<file path="src/rtl/pipelined_shifter_if.sv">
// Operation/result handshake bundle for pipelined_shifter.
// slave is the shifter side; master is the producer/consumer side.
interface pipelined_shifter_if #(
   parameter int WIDTH = 32,
   parameter int TAG_W = 4
);
   localparam int STAGES = $clog2(WIDTH);
   localparam int OCC_W  = $clog2(STAGES) + 1;

   logic             in_valid;
   logic             in_ready;
   logic [WIDTH-1:0] in_data;
   logic [31:0]      in_shamt;
   logic [1:0]       in_mode;
   logic [TAG_W-1:0] in_tag;
   logic             out_valid;
   logic             out_ready;
   logic [WIDTH-1:0] out_data;
   logic [TAG_W-1:0] out_tag;
   logic [OCC_W-1:0] occupancy;

   modport master (
      output in_valid, in_data, in_shamt, in_mode, in_tag, out_ready,
      input  in_ready, out_valid, out_data, out_tag, occupancy
   );

   modport slave (
      input  in_valid, in_data, in_shamt, in_mode, in_tag, out_ready,
      output in_ready, out_valid, out_data, out_tag, occupancy
   );
endinterface

</file>
<file path="src/rtl/pipelined_shifter.sv">
// Purpose: SLL/SRL/SRA/ROR barrel shifter, one register stage per shift-amount bit.
// Latency: log2(WIDTH) stages; the accepting edge loads stage 0, the last stage is the output.
// Backpressure: a held result freezes every stage and drops in_ready; bubbles are not compacted.
module pipelined_shifter #(
   parameter int WIDTH = 32,
   parameter int TAG_W = 4
) (
   input  logic                clk,
   input  logic                reset,
   pipelined_shifter_if.slave  bus
);
   localparam int STAGES = $clog2(WIDTH);
   localparam int OCC_W  = $clog2(STAGES) + 1;
   localparam int LAST   = STAGES - 1;

   localparam logic [1:0] MODE_SLL = 2'b00;
   localparam logic [1:0] MODE_SRL = 2'b01;
   localparam logic [1:0] MODE_SRA = 2'b10;

   typedef struct packed {
      logic              vld;
      logic [1:0]        mode;
      logic [TAG_W-1:0]  tag;
      logic              sign;
      logic              ovf;
      logic [STAGES-1:0] shamt;
      logic [WIDTH-1:0]  dat;
   } stageT;

   stageT            stg [STAGES];
   stageT            nxt [STAGES];
   stageT            entry;
   stageT            src;
   logic [OCC_W-1:0] occ;
   logic             stall;
   logic             inReady;
   logic             inXfer;
   logic             outXfer;

   function automatic logic [WIDTH-1:0] stepShift(input logic [WIDTH-1:0] d,
                                                  input logic [1:0] mode,
                                                  input logic sign,
                                                  input int s);
      logic signed [WIDTH:0] ext;
      ext = '0;
      case (mode)
         MODE_SLL: stepShift = d << s;
         MODE_SRL: stepShift = d >> s;
         MODE_SRA: begin
            ext       = $signed({sign, d}) >>> s;
            stepShift = ext[WIDTH-1:0];
         end
         default:  stepShift = (d >> s) | (d << (WIDTH - s));
      endcase
   endfunction

   assign stall   = stg[LAST].vld && !bus.out_ready;
   assign inReady = !stall;
   assign inXfer  = bus.in_valid && inReady;
   assign outXfer = stg[LAST].vld && bus.out_ready;

   always_comb begin
      entry       = '0;
      entry.vld   = bus.in_valid;
      entry.mode  = bus.in_mode;
      entry.tag   = bus.in_tag;
      entry.sign  = bus.in_data[WIDTH-1];
      entry.ovf   = |bus.in_shamt[31:STAGES];
      entry.shamt = bus.in_shamt[STAGES-1:0];
      entry.dat   = bus.in_data;
      src         = '0;
      for (int k = 0; k < STAGES; k++) begin
         if (k == 0) src = entry;
         else        src = stg[k-1];
         nxt[k] = src;
         if (src.shamt[k]) nxt[k].dat = stepShift(src.dat, src.mode, src.sign, 1 << k);
      end
      // Out-of-range amounts saturate at the final stage; rotate just wraps.
      if (nxt[LAST].ovf) begin
         if (nxt[LAST].mode == MODE_SRA)
            nxt[LAST].dat = {WIDTH{nxt[LAST].sign}};
         else if (nxt[LAST].mode == MODE_SLL || nxt[LAST].mode == MODE_SRL)
            nxt[LAST].dat = '0;
      end
   end

   always_ff @(posedge clk) begin
      if (reset) begin
         for (int k = 0; k < STAGES; k++) stg[k] <= '0;
         occ <= '0;
      end else begin
         if (!stall) begin
            for (int k = 0; k < STAGES; k++) stg[k] <= nxt[k];
         end
         case ({inXfer, outXfer})
            2'b10:   occ <= occ + 1'b1;
            2'b01:   occ <= occ - 1'b1;
            default: occ <= occ;
         endcase
      end
   end

   assign bus.in_ready  = inReady;
   assign bus.out_valid = stg[LAST].vld;
   assign bus.out_data  = stg[LAST].dat;
   assign bus.out_tag   = stg[LAST].tag;
   assign bus.occupancy = occ;
endmodule
</file>
<file path="src/flat_wrapper.sv">
// flat-port wrapper written by rule: the top's interface ports become plain ports
module pipelined_shifter_flat 
#(
   parameter int WIDTH = 32,
   parameter int TAG_W = 4
)
  (clk, reset, bus_in_valid, bus_in_data, bus_in_shamt, bus_in_mode, bus_in_tag, bus_out_ready, bus_in_ready, bus_out_valid, bus_out_data, bus_out_tag, bus_occupancy);
  pipelined_shifter_if #(.WIDTH(WIDTH), .TAG_W(TAG_W)) bus_i ();
  input  logic clk;
  input  logic reset;
  input wire logic [$bits(bus_i.in_valid)-1:0] bus_in_valid;
  input wire logic [$bits(bus_i.in_data)-1:0] bus_in_data;
  input wire logic [$bits(bus_i.in_shamt)-1:0] bus_in_shamt;
  input wire logic [$bits(bus_i.in_mode)-1:0] bus_in_mode;
  input wire logic [$bits(bus_i.in_tag)-1:0] bus_in_tag;
  input wire logic [$bits(bus_i.out_ready)-1:0] bus_out_ready;
  output wire logic [$bits(bus_i.in_ready)-1:0] bus_in_ready;
  output wire logic [$bits(bus_i.out_valid)-1:0] bus_out_valid;
  output wire logic [$bits(bus_i.out_data)-1:0] bus_out_data;
  output wire logic [$bits(bus_i.out_tag)-1:0] bus_out_tag;
  output wire logic [$bits(bus_i.occupancy)-1:0] bus_occupancy;
  assign bus_i.in_valid = bus_in_valid;
  assign bus_i.in_data = bus_in_data;
  assign bus_i.in_shamt = bus_in_shamt;
  assign bus_i.in_mode = bus_in_mode;
  assign bus_i.in_tag = bus_in_tag;
  assign bus_i.out_ready = bus_out_ready;
  assign bus_in_ready = bus_i.in_ready;
  assign bus_out_valid = bus_i.out_valid;
  assign bus_out_data = bus_i.out_data;
  assign bus_out_tag = bus_i.out_tag;
  assign bus_occupancy = bus_i.occupancy;
  pipelined_shifter #(.WIDTH(WIDTH), .TAG_W(TAG_W)) u_core (.clk(clk), .reset(reset), .bus(bus_i));
endmodule
</file>
<file path="config.mk">
export PLATFORM = asap7
export DESIGN_NAME = pipelined_shifter_flat
export DESIGN_NICKNAME = d
export VERILOG_FILES = /design/src/rtl/pipelined_shifter_if.sv /design/src/rtl/pipelined_shifter.sv /design/src/flat_wrapper.sv
export SDC_FILE = /design/constraint.sdc
export NUM_CORES = 1
export LEC_CHECK = 0
export BUFFER_PORTS_ARGS = -buffer_cell BUFx2_ASAP7_75t_R
export CAP_MARGIN = 40
export CORE_MARGIN = 1
export CORE_UTILIZATION = 50
export CORNER = WC
export CTS_CLUSTER_SIZE = 14
export DETAILED_ROUTE_END_ITERATION = 7
export PLACE_DENSITY = 0.71
export SLEW_MARGIN = 15
export SYNTH_ARGS = -nofsm -noshare
export SYNTH_HDL_FRONTEND = slang
export SYNTH_SLANG_ARGS = --single-unit
export TNS_END_PERCENT = 30
</file>
<file path="constraint.sdc">
# times in ps, capacitances in fF
create_clock -name clk -period 430 [get_ports clk]
set_clock_uncertainty 5 [all_clocks]
set_input_delay 21.5 -clock clk [delete_from_list [all_inputs] [get_ports clk]]
set_output_delay 21.5 -clock clk [all_outputs]
set_load 5 [all_outputs]
</file>
<file path="asap7_excerpts/config.mk">
# From asap7/config.mk (excerpt)
# A value set with ?= is a default, which the design's own settings replace.
export DONT_USE_CELLS          = *x1p*_ASAP7* *xp*_ASAP7*
export DONT_USE_CELLS          += SDF* ICG*
export MIN_ROUTING_LAYER       ?= M2
export MIN_CLK_ROUTING_LAYER   ?= M4
export MAX_ROUTING_LAYER       ?= M7
</file>
<file path="asap7_excerpts/tech.lef">
# From asap7/lef/asap7_tech_1x_201209.lef (excerpt)
LAYER M1
  TYPE ROUTING ;
  DIRECTION VERTICAL ;
  PITCH 0.036 ;
  WIDTH 0.018 ;
END M1
LAYER M2
  TYPE ROUTING ;
  DIRECTION HORIZONTAL ;
  WIDTH 0.018 ;
  PITCH 0.045 0.036 ;
END M2
LAYER M3
  TYPE ROUTING ;
  DIRECTION VERTICAL ;
  PITCH 0.036 ;
  WIDTH 0.018 ;
END M3
LAYER M4
  TYPE ROUTING ;
  DIRECTION HORIZONTAL ;
  PITCH 0.048 ;
  WIDTH 0.024 ;
END M4
LAYER M5
  TYPE ROUTING ;
  DIRECTION VERTICAL ;
  PITCH 0.048 ;
  WIDTH 0.024 ;
END M5
LAYER M6
  TYPE ROUTING ;
  DIRECTION HORIZONTAL ;
  PITCH 0.064 ;
  WIDTH 0.032 ;
END M6
LAYER M7
  TYPE ROUTING ;
  DIRECTION VERTICAL ;
  PITCH 0.064 ;
  WIDTH 0.032 ;
  TYPE ROUTING ;
  DIRECTION VERTICAL ;
END M7
# From asap7/lef/asap7sc7p5t_28_R_1x_220121a.lef (excerpt)
SITE asap7sc7p5t
  CLASS CORE ;
  SIZE 0.054 BY 0.270 ;
END asap7sc7p5t
</file>
<file path="asap7_excerpts/setRC.tcl">
# From asap7/setRC.tcl (excerpt)
# kohm/um and fF/um, for estimates until the routed wires are extracted.
set_layer_rc -layer M2 -resistance 4.62311E-02 -capacitance 1.84542E-01
set_layer_rc -layer M3 -resistance 3.63251E-02 -capacitance 1.53955E-01
set_layer_rc -layer M4 -resistance 2.03083E-02 -capacitance 1.89434E-01
set_layer_rc -layer M5 -resistance 1.93005E-02 -capacitance 1.71593E-01
set_layer_rc -layer M6 -resistance 1.18619E-02 -capacitance 1.76146E-01
set_layer_rc -layer M7 -resistance 1.25311E-02 -capacitance 1.47030E-01
set_wire_rc -signal -resistance 3.23151E-02 -capacitance 1.73323E-01
set_wire_rc -clock -resistance 5.13971E-02 -capacitance 1.44549E-01
</file>
<file path="asap7_excerpts/cells.lib">
/* Excerpt of the cell library that the flow read, with its values unchanged. Cells: for some kinds
   of gate, the type with the most total area after synthesis of the first run. Some cells of the
   worst setup path after synthesis of the first run are included. Delay tables are given for some
   arcs of that path. All files have the units and conditions of the first. Everything else is left
   out. */
/* asap7/lib/NLDM/asap7sc7p5t_AO_RVT_SS_nldm_211120.lib.gz */
library (asap7sc7p5t_AO_RVT_SS_nldm_211120) {
  delay_model : table_lookup;
  capacitive_load_unit (1,ff);
  leakage_power_unit : "1pW";
  time_unit : "1ps";
  voltage_unit : "1V";
  input_threshold_pct_fall : 50;
  input_threshold_pct_rise : 50;
  nom_temperature : 100;
  nom_voltage : 0.63;
  output_threshold_pct_fall : 50;
  output_threshold_pct_rise : 50;
  slew_lower_threshold_pct_fall : 10;
  slew_lower_threshold_pct_rise : 10;
  slew_upper_threshold_pct_fall : 90;
  slew_upper_threshold_pct_rise : 90;
  operating_conditions (PVT_0P63V_100C) {
    process : 1;
    temperature : 100;
    voltage : 0.63;
  }
  cell (AO32x1_ASAP7_75t_R) {
    area : 0.11664;
    leakage_power () {
      value : 1602.66;
    }
    pin (Y) {
      direction : output;
      function : "(A1 * A2 * A3) + (B1 * B2)";
    }
    pin (A1) {
      direction : input;
      capacitance : 0.466978;
    }
    pin (A2) {
      direction : input;
      capacitance : 0.382854;
    }
    pin (A3) {
      direction : input;
      capacitance : 0.431154;
    }
    pin (B1) {
      direction : input;
      capacitance : 0.415392;
    }
    pin (B2) {
      direction : input;
      capacitance : 0.373094;
    }
  }
}
/* asap7/lib/NLDM/asap7sc7p5t_INVBUF_RVT_SS_nldm_220122.lib.gz */
library (asap7sc7p5t_INVBUF_RVT_SS_nldm_211120) {
  lu_table_template (delay_template_7x7_x1) {
    variable_1 : input_net_transition;
    variable_2 : total_output_net_capacitance;
  }
  cell (BUFx2_ASAP7_75t_R) {
    area : 0.0729;
    leakage_power () {
      value : 1885.9;
    }
    pin (Y) {
      direction : output;
      function : "A";
      timing () {
        related_pin : "A";
        timing_sense : positive_unate;
        timing_type : combinational;
        cell_rise (delay_template_7x7_x1) {
          index_1 ("5, 10, 20, 40, 80, 160, 320");
          index_2 ("1.44, 2.88, 5.76, 11.52, 23.04, 46.08, 92.16");
          values ( \
            "24.4071, 29.7048, 39.3654, 58.0474, 95.0163, 168.819, 316.285", \
            "26.3042, 31.6256, 41.1868, 59.9505, 96.839, 170.67, 318.201", \
            "29.897, 35.1704, 44.8399, 63.53, 100.531, 174.337, 321.807", \
            "36.702, 41.9959, 51.6744, 70.2806, 107.291, 181.112, 328.579", \
            "46.8935, 52.3365, 62.1418, 80.8792, 117.768, 191.583, 339.081", \
            "60.9308, 66.7068, 76.5867, 95.437, 132.318, 205.994, 353.48", \
            "79.8397, 86.3696, 96.8407, 115.442, 152.355, 226.391, 373.977" \
          );
        }
      }
    }
    pin (A) {
      direction : input;
      capacitance : 0.5065;
    }
  }
  cell (INVx1_ASAP7_75t_R) {
    area : 0.04374;
    leakage_power () {
      value : 707.158;
    }
    pin (Y) {
      direction : output;
      function : "!A";
    }
    pin (A) {
      direction : input;
      capacitance : 0.578766;
    }
  }
}
/* asap7/lib/NLDM/asap7sc7p5t_OA_RVT_SS_nldm_211120.lib.gz */
library (asap7sc7p5t_OA_RVT_SS_nldm_211120) {
  lu_table_template (delay_template_7x7_x1) {
    variable_1 : input_net_transition;
    variable_2 : total_output_net_capacitance;
  }
  cell (OA211x2_ASAP7_75t_R) {
    area : 0.11664;
    pin (Y) {
      direction : output;
      function : "(A1 * B * C) + (A2 * B * C)";
      timing () {
        related_pin : "A2";
        timing_sense : positive_unate;
        timing_type : combinational;
        cell_rise (delay_template_7x7_x1) {
          index_1 ("5, 10, 20, 40, 80, 160, 320");
          index_2 ("1.44, 2.88, 5.76, 11.52, 23.04, 46.08, 92.16");
          values ( \
            "37.2844, 43.7591, 54.6589, 74.1348, 111.435, 185.298, 332.682", \
            "38.6386, 45.1171, 56.013, 75.4973, 112.799, 186.667, 334.032", \
            "41.541, 48.0157, 58.9054, 78.4, 115.705, 189.584, 336.954", \
            "47.8231, 54.2805, 65.1626, 84.6515, 121.968, 195.848, 343.224", \
            "58.3375, 64.9339, 75.8598, 95.3524, 132.721, 206.547, 353.871", \
            "72.3161, 79.0523, 90.2397, 109.89, 147.56, 221.516, 368.843", \
            "91.0032, 98.3797, 109.835, 129.669, 167.146, 241.379, 388.786" \
          );
        }
      }
    }
    pin (A1) {
      direction : input;
      capacitance : 0.452518;
    }
    pin (A2) {
      direction : input;
      capacitance : 0.481403;
    }
    pin (B) {
      direction : input;
      capacitance : 0.364942;
    }
    pin (C) {
      direction : input;
      capacitance : 0.375156;
    }
  }
}
/* asap7/lib/NLDM/asap7sc7p5t_SEQ_RVT_SS_nldm_220123.lib */
library (asap7sc7p5t_SEQ_RVT_SS_nldm_220123) {
  lu_table_template (delay_template_7x7) {
    variable_1 : input_net_transition;
    variable_2 : total_output_net_capacitance;
  }
  cell (DFFHQNx1_ASAP7_75t_R) {
    area : 0.2916;
    leakage_power () {
      value : 3148.24;
    }
    pin (QN) {
      direction : output;
      function : "IQN";
      timing () {
        related_pin : "CLK";
        timing_sense : non_unate;
        timing_type : rising_edge;
        cell_rise (delay_template_7x7) {
          index_1 ("5, 10, 20, 40, 80, 160, 320");
          index_2 ("0.72, 1.44, 2.88, 5.76, 11.52, 23.04, 46.08");
          values ( \
            "68.8935, 76.5347, 89.0468, 110.158, 148.157, 222.098, 369.315", \
            "70.7005, 78.3365, 90.8545, 111.962, 149.964, 223.905, 371.122", \
            "74.3807, 82.0118, 94.5251, 115.641, 153.635, 227.579, 374.803", \
            "81.1795, 88.81, 101.323, 122.435, 160.434, 234.392, 381.591", \
            "91.51, 99.1698, 111.686, 132.8, 170.79, 244.732, 391.961", \
            "106.218, 113.873, 126.389, 147.51, 185.513, 259.439, 406.666", \
            "126.752, 134.408, 146.944, 168.06, 206.058, 280.033, 427.459" \
          );
        }
      }
    }
    pin (CLK) {
      direction : input;
      capacitance : 0.446638;
    }
    pin (D) {
      direction : input;
      capacitance : 0.524726;
    }
    ff (IQN,IQNN) {
      clocked_on : "CLK";
      next_state : "!D";
    }
  }
}
/* asap7/lib/NLDM/asap7sc7p5t_SIMPLE_RVT_SS_nldm_211120.lib.gz */
library (asap7sc7p5t_SIMPLE_RVT_SS_nldm_211120) {
  cell (NAND2x1_ASAP7_75t_R) {
    area : 0.08748;
    leakage_power () {
      value : 1019.9;
    }
    pin (Y) {
      direction : output;
      function : "(!A) + (!B)";
    }
    pin (A) {
      direction : input;
      capacitance : 0.924899;
    }
    pin (B) {
      direction : input;
      capacitance : 0.924444;
    }
  }
}
</file>
* After elaboration in Yosys (flattened, before gate mapping)
Memory sizes are Yosys's and may differ from the RTL's.
Index checks and enable logic that the tools add are counted.
** Word-level totals
- Register bits after elaboration :: 4
- Bits in writable memories :: 230
- Input port bits :: 74
- Output and inout bits :: 42
- Word-level logic and storage cells :: 63
- Memories kept :: 1
** Memories
- u_core.stg :: depth 5, bits a word 46, read ports 5, clocked after Yosys merged registers in 0, wr ports 5, line pipelined_shifter.sv:30 : stageT stg [STAGES];
** Cells by class
- $add $sub $neg :: 2
- Eq/ne operators :: 12
- Muxes and demuxes :: 24
- Bitwise gates (word level) :: 10
- Reduce and logical (&&, ||, !) cells :: 13
** Operators by type and width (count)
- case mux 32 bit (3 select lines) :: 5
- two-way mux 32 bit :: 8
- two-way mux 46 bit :: 5
- OR 16 x 32 -> 32 bit :: 1
- OR 24 x 32 -> 32 bit :: 1
- OR 28 x 32 -> 32 bit :: 1
- OR 30 x 32 -> 32 bit :: 1
- OR 31 x 32 -> 32 bit :: 1
- OR reduction 27 bit :: 1
- equality test 2 x 1 -> 1 bit (second input constant) :: 6
- equality test 2 bit (second input constant) :: 6
- zero test 2 bit :: 5
- case mux 4 bit (2 select lines) :: 1
- two-way mux 1 bit :: 5
- OR 1 bit :: 5
- adder 4 x 1 -> 4 bit (second input constant) :: 1
- subtractor 4 x 1 -> 4 bit (second input constant) :: 1
- logical AND 1 bit :: 3
- zero test 1 bit :: 2
- nonzero test 2 bit :: 1
- logical OR 1 bit :: 1

* Depth between registers and ports, before layout
Gate-level depths: netlist of the first run.
- Depth after elaboration :: 7
- Mapped depth :: 7
- Mapped depth without buffers :: 7

* Least setup slack after synthesis of the first run
No wires, ideal clock.
- Path kind :: flip-flop to flip-flop
- From :: mem u_core.stg[4][45] (netlist bit)
- To :: mem u_core.stg[2][39] (netlist bit)
- Setup time :: 27.6 ps
- Arrival time :: 350.8 ps
- Required time :: 397.4 ps
- Setup slack :: 46.6 ps
- Stages on the path, launching flop included :: 7
- Path buffers :: 3
- Period minus slack after synthesis :: 383.4 ps
- Cell sequence :: DFFHQNx1 > NOR2x2 > INVx2 > BUFx2 > BUFx2 > OA211x2 > BUFx2
** RTL lines (line)
- start: declaration :: pipelined_shifter.sv:30

* Cells and area after synthesis of the first run, for the excerpt's cell types
** Instances and area
- DFFHQNx1 :: count 215, area of all instances 62.694 µm²
- BUFx2 :: count 207, area of all instances 15.090 µm²
- AO32x1 :: count 120, area of all instances 13.997 µm²
- NAND2x1 :: count 131, area of all instances 11.460 µm²
- INVx1 :: count 193, area of all instances 8.442 µm²
- OA211x2 :: count 65, area of all instances 7.582 µm²
- types not in the excerpt (25) :: count 459, area of all instances 46.918 µm²
- total :: count 1390, area of all instances 166.183 µm²

* Worst setup path after synthesis of the first run, arc by arc
No wires, ideal clock.
** Start of the path
- Path kind :: flip-flop to flip-flop
- Launch clock arrival :: 0.0 ps
** Arcs
- DFFHQNx1 :: timing arc CLK to QN, transitions rise to rise, input transition 0.0 ps, output load 3.70 fF, cell delay 93.2 ps, arrival at the output 93.2 ps
- NOR2x2 :: timing arc A to Y, transitions rise to fall, input transition 69.7 ps, output load 2.10 fF, cell delay 32.8 ps, arrival at the output 126.0 ps
- INVx2 :: timing arc A to Y, transitions fall to rise, input transition 31.8 ps, output load 4.86 fF, cell delay 30.0 ps, arrival at the output 156.1 ps
- BUFx2 :: timing arc A to Y, transitions rise to rise, input transition 40.6 ps, output load 4.69 fF, cell delay 48.3 ps, arrival at the output 204.3 ps
- BUFx2 :: timing arc A to Y, transitions rise to rise, input transition 39.3 ps, output load 10.52 fF, cell delay 66.8 ps, arrival at the output 271.1 ps
- OA211x2 :: timing arc A2 to Y, transitions rise to rise, input transition 79.7 ps, output load 0.51 fF, cell delay 54.0 ps, arrival at the output 325.1 ps
- BUFx2 :: timing arc A to Y, transitions rise to rise, input transition 17.7 ps, output load 0.52 fF, cell delay 25.7 ps, arrival at the output 350.8 ps
** At the end point
- Arrival time :: 350.8 ps
- Required time :: 397.4 ps
- Setup slack :: 46.6 ps

==> results of run 1 <==
what timing repair did:
action                     4_1_cts  5_1_grt
resized for setup                8        5
cloned                           0        1
pin swaps                        0        1
hold buffers                   145       11
setup buffers                    0        2
setup endpoints to repair        1        1
hold endpoints to repair        57        8
area by class of cell:
class	instances	area share
Tap cell	134	0.0211
Timing Repair Buffer	322	0.136
Sequential cell	215	0.339
Multi-Input combinational cell	761	0.425
Clock buffer	45	0.0331
Inverter	196	0.0466
per-layer routing:
metal	up-vias	GRT usage
M1	5006	-
M7	-	0
M5	0	0.0158
M3	646	0.195
M6	0	0
M4	64	0.0211
M2	6563	0.230
how the worst min path moves through the flow:
stage,from,endpoint,slack [ps],depth (start not counted)
global placement,reset,u_core.bus.occupancy[2]$_SDFFE_PP0P_,49,2
finish,bus_in_data[30],u_core.stg[0][30]$_SDFFCE_PN0P_,6,5
CTS,bus_in_shamt[3],u_core.stg[0][35]$_SDFFCE_PN0P_,0.04,5
detailed placement,reset,u_core.stg[4][45]$_SDFFCE_PN0P_,50,2
global route,bus_out_ready,u_core.bus.occupancy[1]$_SDFFE_PP0P_,-0.2,4
floorplan,reset,u_core.bus.occupancy[2]$_SDFFE_PP0P_,8,1
placed cells by master (no fill, tap or decap), types with 12 or more instances in the layout:
cell	n
AO21x1	127
AO221x1	47
AO32x1	120
AOI21x1	22
BUFx2	303
BUFx3	14
BUFx6f	12
BUFx8	25
DFFHQNx1	214
INVx1	193
NAND2x1	131
OA211x2	65
OA21x2	70
OAI21x1	20
OAI22x1	16
OR2x2	68
OR3x1	32
flip-flops by register name, indices dropped and copies added (netlist names):
name / cells
u_core.bus.occupancy: 4
u_core.stg: 211
cells in the mapped netlist (all sizes together):
library cell,instances
AO31,1
AND2,7
AO22,2
AO32,120
OR4,6
XOR2,1
OAI21,20
AND5,1
OAI22,16
INV,196
DFFHQN,215
OR2,68
BUF,218
OR5,2
AND3,7
OA21,70
NOR2,12
OA211,65
AO21,127
FA,1
AOI21,22
XNOR2,1
NAND2,131
AO221,47
AND4,2
OR3,32
kinds of logic (layout without fill, tap and decap cells):
family,count (synthesis),count (layout)
fa+ha+maj,1,1
flops,215,215
xor+xnor,2,2
buf+inv,414,563
compound gates,490,490
simple gates,268,268
tightest hold or removal path, delay by kind of cell:
family                 cells  cell delay (ps)
AOI/OAI and AO/OA          2               53
buffers and inverters      2               45
and+or+nand+nor            1               27
per-stage QoR:
step	util	hold slack, ps
2_1_floorplan	-	7.82
3_3_place_gp	0.507	48.8
3_5_place_dp	0.507	49.9
4_1_cts	0.558	0.0406
5_1_grt	0.563	-0.245
6_report	0.563	6.02
power by group through the flow:
stage          logic, mW  clock network (mW)  registers (mW)
6_report           0.207               0.357           0.527
5_1_grt            0.218               0.375           0.528
4_1_cts            0.204               0.360           0.527
3_5_place_dp       0.186                   0           0.542
3_3_place_gp       0.185                   0           0.542
2_1_floorplan      0.169                   0           0.539
==> flow_summary.yaml, run 1 <==
placed_design:
  dpl-instance-area_sq_um: 167
  dp_hpwl_um: 2330
  io_buffers: 115
  post-place-ws_ps: 32.0
  dp_cells: 1469
  gp_congestion: 0.584
timing:
  min_period_ps: 414
  worstMarginPinSlew_ps: 176
  rsz0062_at_grt: "no"
  fmax_mhz: 2420
  setup_slack_ps: 16.2
  setup_viol: 0
  min_period_over_period: 0.962
  hold_viol: 0
  maxSlewViolCount: 0
  fin_setup_tns_ps: 0
  maxSlewHeadroom: 0.450
global_routing:
  grt_usage: 0.0955
  grt_pass1_vias: 11000
  overflow: 0
  grt_max_degree: 74
  grt_pass1_wl_um: 5330
yosys:
  synth_comb_area_leader: "compound AO/OA/AOI/OAI gates"
  synth-simple-area-share: 0.143
  synth_cell_type_count: 31
  synth_xor_area_frac: 0.00193
  synth_adder_area_share: 0.00123
  synthTopCellsByArea: "DFFHQNx1 (38%), BUFx2 (9.1%), AO32x1 (8.4%)"
  synth.net_count: 1465
  avgSynthCellArea_sq_um: 0.120
  seq_area_frac_synth: 0.377
  synth_area_leader_cell: "DFFHQNx1"
  netlist_area_sq_um: 166
  synth_cells: 1390
  synth_compound_area_frac: 0.327
  yosys_warnings: 1
  ys_ff_latch: 215
  synth.top_cell.area_share: 0.377
route:
  drt_iter0_drc: 507
  vias: 12300
  ant_nets: 0
  routed_via_density: 7.34
  drc_errors: 0
  drt_first_pass_iters: 4
  wl_m2_um: 1330
  dr_wl_m4_um: 301
  top_layer_used: "M5"
  m3_length_um: 1620
  wire_per_inst_um: 1.98
  wl_um: 3310
critical_path:
  required_ps: 541
  slowest_stage: "DFFHQNx1"
  cp-startpoint: "u_core.stg[4][45]$_SDFFCE_PN0P_"
  reg2reg_depth: 6
  worstReg2RegStart: "u_core.stg[4][45]$_SDFFCE_PN0P_"
  cp_num_buf_inv: 2
  timing.rr.end: "u_core.stg[4][25]$_SDFFCE_PN0P_"
  worstPathArrival_ps: 525
  crit_path_end_kind: "flop"
  crit_cells: 6
  critPathKind: "flop to flop"
  cp_top_family: "simple AND/OR/NAND/NOR gates"
  cp_max_fo: 32
  cp_slowest_stage_delay_ps: 92
  rrSetupSlack_ps: 16
  cp_cell_sequence: "NOR2x2 > INVx3 > AND2x4 > AND4x1 > BUFx3 > AO221x1"
  cp-endpoint: "u_core.stg[4][25]$_SDFFCE_PN0P_"
  startpoint_type: "flop"
clocking:
  cts_buffers: 27
  cts_sinks: 215
  cts-root-buf: "BUFx4"
  path_clk_slew_ps: 23
  htreeDepth: 1
  cts_tree: "built"
  clockBufferDepth: 3
  clock_latency_ps: 143
finish:
  nets: 1598
  fillCellCount: 1655
  regArea_sq_um: 62.7
  area_growth_syn_to_layout_pct: 11.4
  antenna_cells: 0
  multi_input_comb_area_sq_um: 78.7
  drive_gt1_frac: 0.380
  fin_cells: 1673
  fin_area_sq_um: 185
power_and_ir_drop:
  p_per_area_mw_per_mm2: 5890
  power.clock.fraction: 0.327
  p_sw_frac: 0.253
  power.internal_mw: 0.813
  seqPwrFrac: 0.483
  irDropWorstVdd_mv: 2.10
  total_power_mw: 1.09
  combPwrFrac: 0.190
  p_switching_mw: 0.276
  p_leak_nw: 2250
hold_path:
  hp-class: "input pin to flop"
outcome:
  outcome: "completed"
die:
  start_util: 0.505
  rows: 67
  die_x_um: 20.2
  fp.dieH_um: 20.2
  io_pins: 116
  core_sq_um: 329
  fp.dieArea_sq_um: 409
job:
  drv_cap: 0
(Power assumes the default switching activity.)
==> inputs of run 2 (changes only) <==
clock period = 500 ps   (was 430 ps; I/O delays follow)
==> run 2 against run 1 <==
  * Sequential power is 14% lower
  * Clock power is 11% lower
  * Final cell count is 1.8% lower
  * First-iteration DRC count is 31% lower
  * Wire length is 2.1% lower
  * Core utilization is 0.89 points lower
  * Worst hold slack better by 0.86 ps
  * Critical path depth is 2 lower
==> flow_summary.yaml, run 2 (same netlist as run 1, synthesis figures left out) <==
route:
  wl_m2_um: 1290
  m3_length_um: 1610
  drc_errors: 0
  ant_nets: 0
  dr_wl_m4_um: 290
  drt_iter0_drc: 349
  drt_first_pass_iters: 4
  wire_per_inst_um: 1.98
  routed_via_density: 7.27
  vias: 11900
  wl_um: 3250
finish:
  fin_util: 0.554
  drive_gt1_frac: 0.368
  regArea_sq_um: 62.7
  nets: 1563
  layout_commonest_cell: "BUFx2"
  final_cell_mix: "BUFx2 (286), DFFHQNx1 (214), INVx1 (193), NAND2x1 (131), AO21x1 (127)"
  largest_reg_flops: 211
  fillCellCount: 1735
  fin_area_sq_um: 182
  multi_input_comb_area_sq_um: 78.7
  regMostFlops: "u_core.stg"
  area_growth_syn_to_layout_pct: 9.69
  antenna_cells: 0
placed_design:
  gp_congestion: 0.573
  dpl-instance-area_sq_um: 165
  io_buffers: 115
  dp_hpwl_um: 2300
power_and_ir_drop:
  p_sw_frac: 0.252
  p_switching_mw: 0.238
  power.internal_mw: 0.706
  irDropWorstVdd_mv: 1.69
  power.clock.fraction: 0.336
  p_leak_nw: 2170
  seqPwrFrac: 0.480
  p_per_area_mw_per_mm2: 5190
  combPwrFrac: 0.184
  total_power_mw: 0.946
critical_path:
  cp_cell_sequence: "NOR2x2 > INVx3 > BUFx8 > BUFx3"
  slowest_stage: "DFFHQNx1"
  startpoint_type: "flop"
  cp_slowest_stage_delay_ps: 97
  required_ps: 470
  reg2reg_depth: 7
  worstPathArrival_ps: 442
  cp_max_fo: 61
  crit_path_end_kind: "primary output"
  critPathKind: "flop to primary output"
timing:
  worstMarginPinSlew_ps: 232
  min_period_over_period: 0.943
  min_period_ps: 472
  fmax_mhz: 2120
  hold_viol: 0
  fin_setup_tns_ps: 0
  maxSlewHeadroom: 0.275
  hold_ws_ps: 6.88
  setup_viol: 0
  maxSlewViolCount: 0
  rsz0062_at_grt: "no"
global_routing:
  grt_max_degree: 90
  grt_use_m3: 0.196
  grt_pass1_vias: 10800
  grt_util_m2: 0.219
  grt_pass1_wl_um: 5210
  grtUsagem4: 0.0209
  grt.busiest_layer: "M2"
  overflow: 0
  grt_usage: 0.0937
clocking:
  cts_buffers: 27
  cts_sinks: 215
  cts-root-buf: "BUFx4"
  clock_latency_ps: 144
  htreeDepth: 1
  clockBufferDepth: 3
  cts_tree: "built"
  path_clk_slew_ps: 24
die:
  io_pins: 116
  fp.dieArea_sq_um: 409
  core_sq_um: 329
  fp.dieH_um: 20.2
  rows: 67
  die_x_um: 20.2
  start_util: 0.505
hold_path:
  hp-class: "input pin to flop"
  holdPathStages: 5
outcome:
  outcome: "completed"
job:
  drv_cap: 0
==> run 2: cell type report <==
type | instances | area share
multi-input cells | 761 | 0.432
inverters | 196 | 0.0473
clock buffers | 49 | 0.0354
flip-flops and latches | 215 | 0.344
repair buffers | 287 | 0.120
well taps | 134 | 0.0214
clock inverters | 1 | 0.000400
==> run 2: path summary, 6_finish.rpt <==
kind / to / slack [ps] / from
worst max-delay path: bus_in_ready / 28 / u_core.stg[4][45]$_SDFFCE_PN0P_
worst min-delay path: u_core.stg[0][37]$_SDFFCE_PN0P_ / 7 / bus_in_shamt[12]
worst max register to register: u_core.stg[0][19]$_SDFFCE_PN0P_ / 43 / u_core.stg[4][45]$_SDFFCE_PN0P_
worst min register to register: u_core.stg[2][0]$_SDFFCE_PN0P_ / 94 / u_core.stg[1][0]$_SDFFCE_PN0P_
==> run 2: critical path: cells and delay by family (launching register included) <==
kind	cells	cell delay, ps
buffers and inverters	3	146
AND/OR/NAND/NOR	1	36
flip-flops	1	97
==> run 2: power by group through the flow <==
stage	Sequential [mW]	Combinational, mW	Clock [mW]
finish	0.454	0.174	0.318
CTS	0.454	0.172	0.321
global route	0.455	0.182	0.334
global placement	0.467	0.157	0
detailed placement	0.467	0.158	0
floorplan	0.464	0.145	0
==> run 2: timing repair <==
item,in CTS,in global routing
gates resized for setup,4,2
endpoints found under the setup margin,1,1
hold buffers,128,7
setup buffers,0,2
endpoints found under the hold margin,58,7
==> run 2: layer usage <==
metal,vias to the layer above,share of wire
M5,0,0.019
M7,-,0
M1,4941,-
M2,6310,0.40
M6,0,0
M3,619,0.49
M4,70,0.089
==> run 2: metrics by stage <==
| step | setup slack [ps] | instances |
|---|---|---|
| finish | 28.4 | 1643 |
| global route | 10.8 | 1643 |
| CTS | 6.29 | 1632 |
| detailed placement | 51.1 | 1454 |
| global placement | 56.3 | 1454 |
| floorplan | 117 | 1390 |
==> inputs of run 3 (changes only) <==
--- a/config.mk
+++ b/config.mk
@@ -10,3 +10,3 @@
 export CORE_MARGIN = 1
-export CORE_UTILIZATION = 50
+export CORE_UTILIZATION = 60
 export CORNER = WC
@@ -14,3 +14,3 @@
 export DETAILED_ROUTE_END_ITERATION = 7
-export PLACE_DENSITY = 0.71
+export PLACE_DENSITY = 0.82
 export SLEW_MARGIN = 15
==> constraint.sdc (replaced) <==
# times in ps, capacitances in fF
create_clock -name clk -period 500 [get_ports clk]
set_clock_uncertainty 5 [all_clocks]
set_input_delay 100 -clock clk [delete_from_list [all_inputs] [get_ports clk]]
set_output_delay 100 -clock clk [all_outputs]
set_load 5 [all_outputs]
==> run 3 against run 2 <==
  * Non-clock buffer count down 130
  * Critical path depth unchanged
  * Fmax down 1.8%
  * Critical endpoint unchanged
  * Highest routed layer unchanged
==> flow_summary.yaml, run 3 (same netlist as run 1, synthesis figures left out) <==
placed_design:
  dpl-instance-area_sq_um: 165
  dp_hpwl_um: 2190
  io_buffers: 115
  gp_congestion: 0.561
power_and_ir_drop:
  p_per_area_mw_per_mm2: 5460
  p_leak_nw: 2060
  total_power_mw: 0.944
  irDropWorstVdd_mv: 4.32
die:
  io_pins: 116
  core_sq_um: 273
  rows: 61
  fp.dieH_um: 18.6
  die_x_um: 18.6
  start_util: 0.609
  fp.dieArea_sq_um: 348
timing:
  hold_viol: 0
  worstMarginPinSlew_ps: 258
  fin_setup_tns_ps: 0
  min_period_ps: 480
  maxSlewViolCount: 0
  fmax_mhz: 2080
  rsz0062_at_grt: "no"
  min_period_over_period: 0.960
  setup_viol: 0
  maxSlewHeadroom: 0.194
critical_path:
  worstPathArrival_ps: 375
  cp_slowest_stage_delay_ps: 94
  required_ps: 395
  critPathKind: "flop to primary output"
  startpoint_type: "flop"
  cp_max_fo: 23
  slowest_stage: "DFFHQNx1"
  crit_path_end_kind: "primary output"
  cp_cell_sequence: "NOR2x2 > INVx3 > BUFx16f > BUFx6f"
  cp_top_family: "buffers and inverters"
  cp_num_buf_inv: 3
route:
  drc_errors: 0
  drt_first_pass_iters: 4
  wire_per_inst_um: 2.04
  routed_via_density: 7.69
  ant_nets: 0
  wl_um: 3060
  vias: 11500
  drt_iter0_drc: 541
clocking:
  clockBufferDepth: 3
  clock_latency_ps: 143
  path_clk_slew_ps: 24
  cts_tree: "built"
  cts_buffers: 26
  cts-root-buf: "BUFx4"
  htreeDepth: 1
  cts_sinks: 215
finish:
  nets: 1432
  fin_area_sq_um: 173
  largest_reg_flops: 211
  area_growth_syn_to_layout_pct: 3.97
  regMostFlops: "u_core.stg"
  antenna_cells: 0
  final_cell_mix: "DFFHQNx1 (214), INVx1 (193), BUFx2 (150), NAND2x1 (131), AO21x1 (127)"
  layout_commonest_cell: "DFFHQNx1"
  drive_gt1_frac: 0.307
global_routing:
  grt_use_m3: 0.209
  grt_pass1_wl_um: 4950
  grtUsagem4: 0.0258
  grt_util_m2: 0.254
  grt.busiest_layer: "M2"
  grt_pass1_vias: 10400
  overflow: 0
  grt_max_degree: 90
  grt_usage: 0.104
job:
  drv_cap: 0
outcome:
  outcome: "completed"
hold_path:
  hp-class: "input pin to flop"
==> run 3: path summary, 6_finish.rpt <==
kind,start,to,slack (ps),cells after the start
max,u_core.stg[4][45]$_SDFFCE_PN0P_,bus_in_ready,20,4
min,bus_in_data[0],u_core.stg[0][0]$_SDFFCE_PN0P_,23,3
max reg2reg,u_core.stg[4][45]$_SDFFCE_PN0P_,u_core.stg[0][29]$_SDFFCE_PN0P_,79,6
min reg2reg,u_core.stg[3][45]$_SDFFCE_PN0P_,u_core.stg[4][45]$_SDFFCE_PN0P_,77,1
==> run 3: worst min-delay path, cell delays in order <==
cell and delay (ps):
BUFx2 26, AO21x1 32, AO22x1 31
==> run 3: repair_timing <==
action,4_1_cts,5_1_grt
pin swaps,0,1
endpoints found under the hold margin,4,1
resized for setup,3,3
setup buffers,1,0
cloned,0,1
setup endpoints to repair,1,1
hold buffers,4,1
==> run 3: cell type report <==
class | instances | area (sq um)
clock buffer | 47 | 6.75
clock inverter | 1 | 0.0729
fill | 1413 | 100
inverter | 196 | 8.63
multi-input combinational | 761 | 78.7
sequential | 215 | 62.7
tap | 122 | 3.56
timing repair buffer | 157 | 12.4
==> run 3: metal layers <==
| layer | wire [um] | part of all wire |
|---|---|---|
| M2 | 1150 | 0.38 |
| M6 | 0 | 0 |
| M7 | 0 | 0 |
| M5 | 79 | 0.026 |
| M3 | 1490 | 0.49 |
| M4 | 337 | 0.11 |
==> run 3: power by group <==
part           internal [mW]  switching [mW]
clock                  0.194           0.138
combinational         0.0787          0.0785
sequential             0.435          0.0181
==> run 3: stage by stage <==
stage	utilization	setup slack, ps	cells	hold WS, ps
final	0.633	20.0	1499	23.4
after global routing	0.633	0.136	1499	16.1
after CTS	0.631	4.22	1497	2.02
after detailed placement	0.605	68.4	1444	77.0
after global placement	0.605	73.8	1444	76.1
after floorplan	-	113	1390	73.6
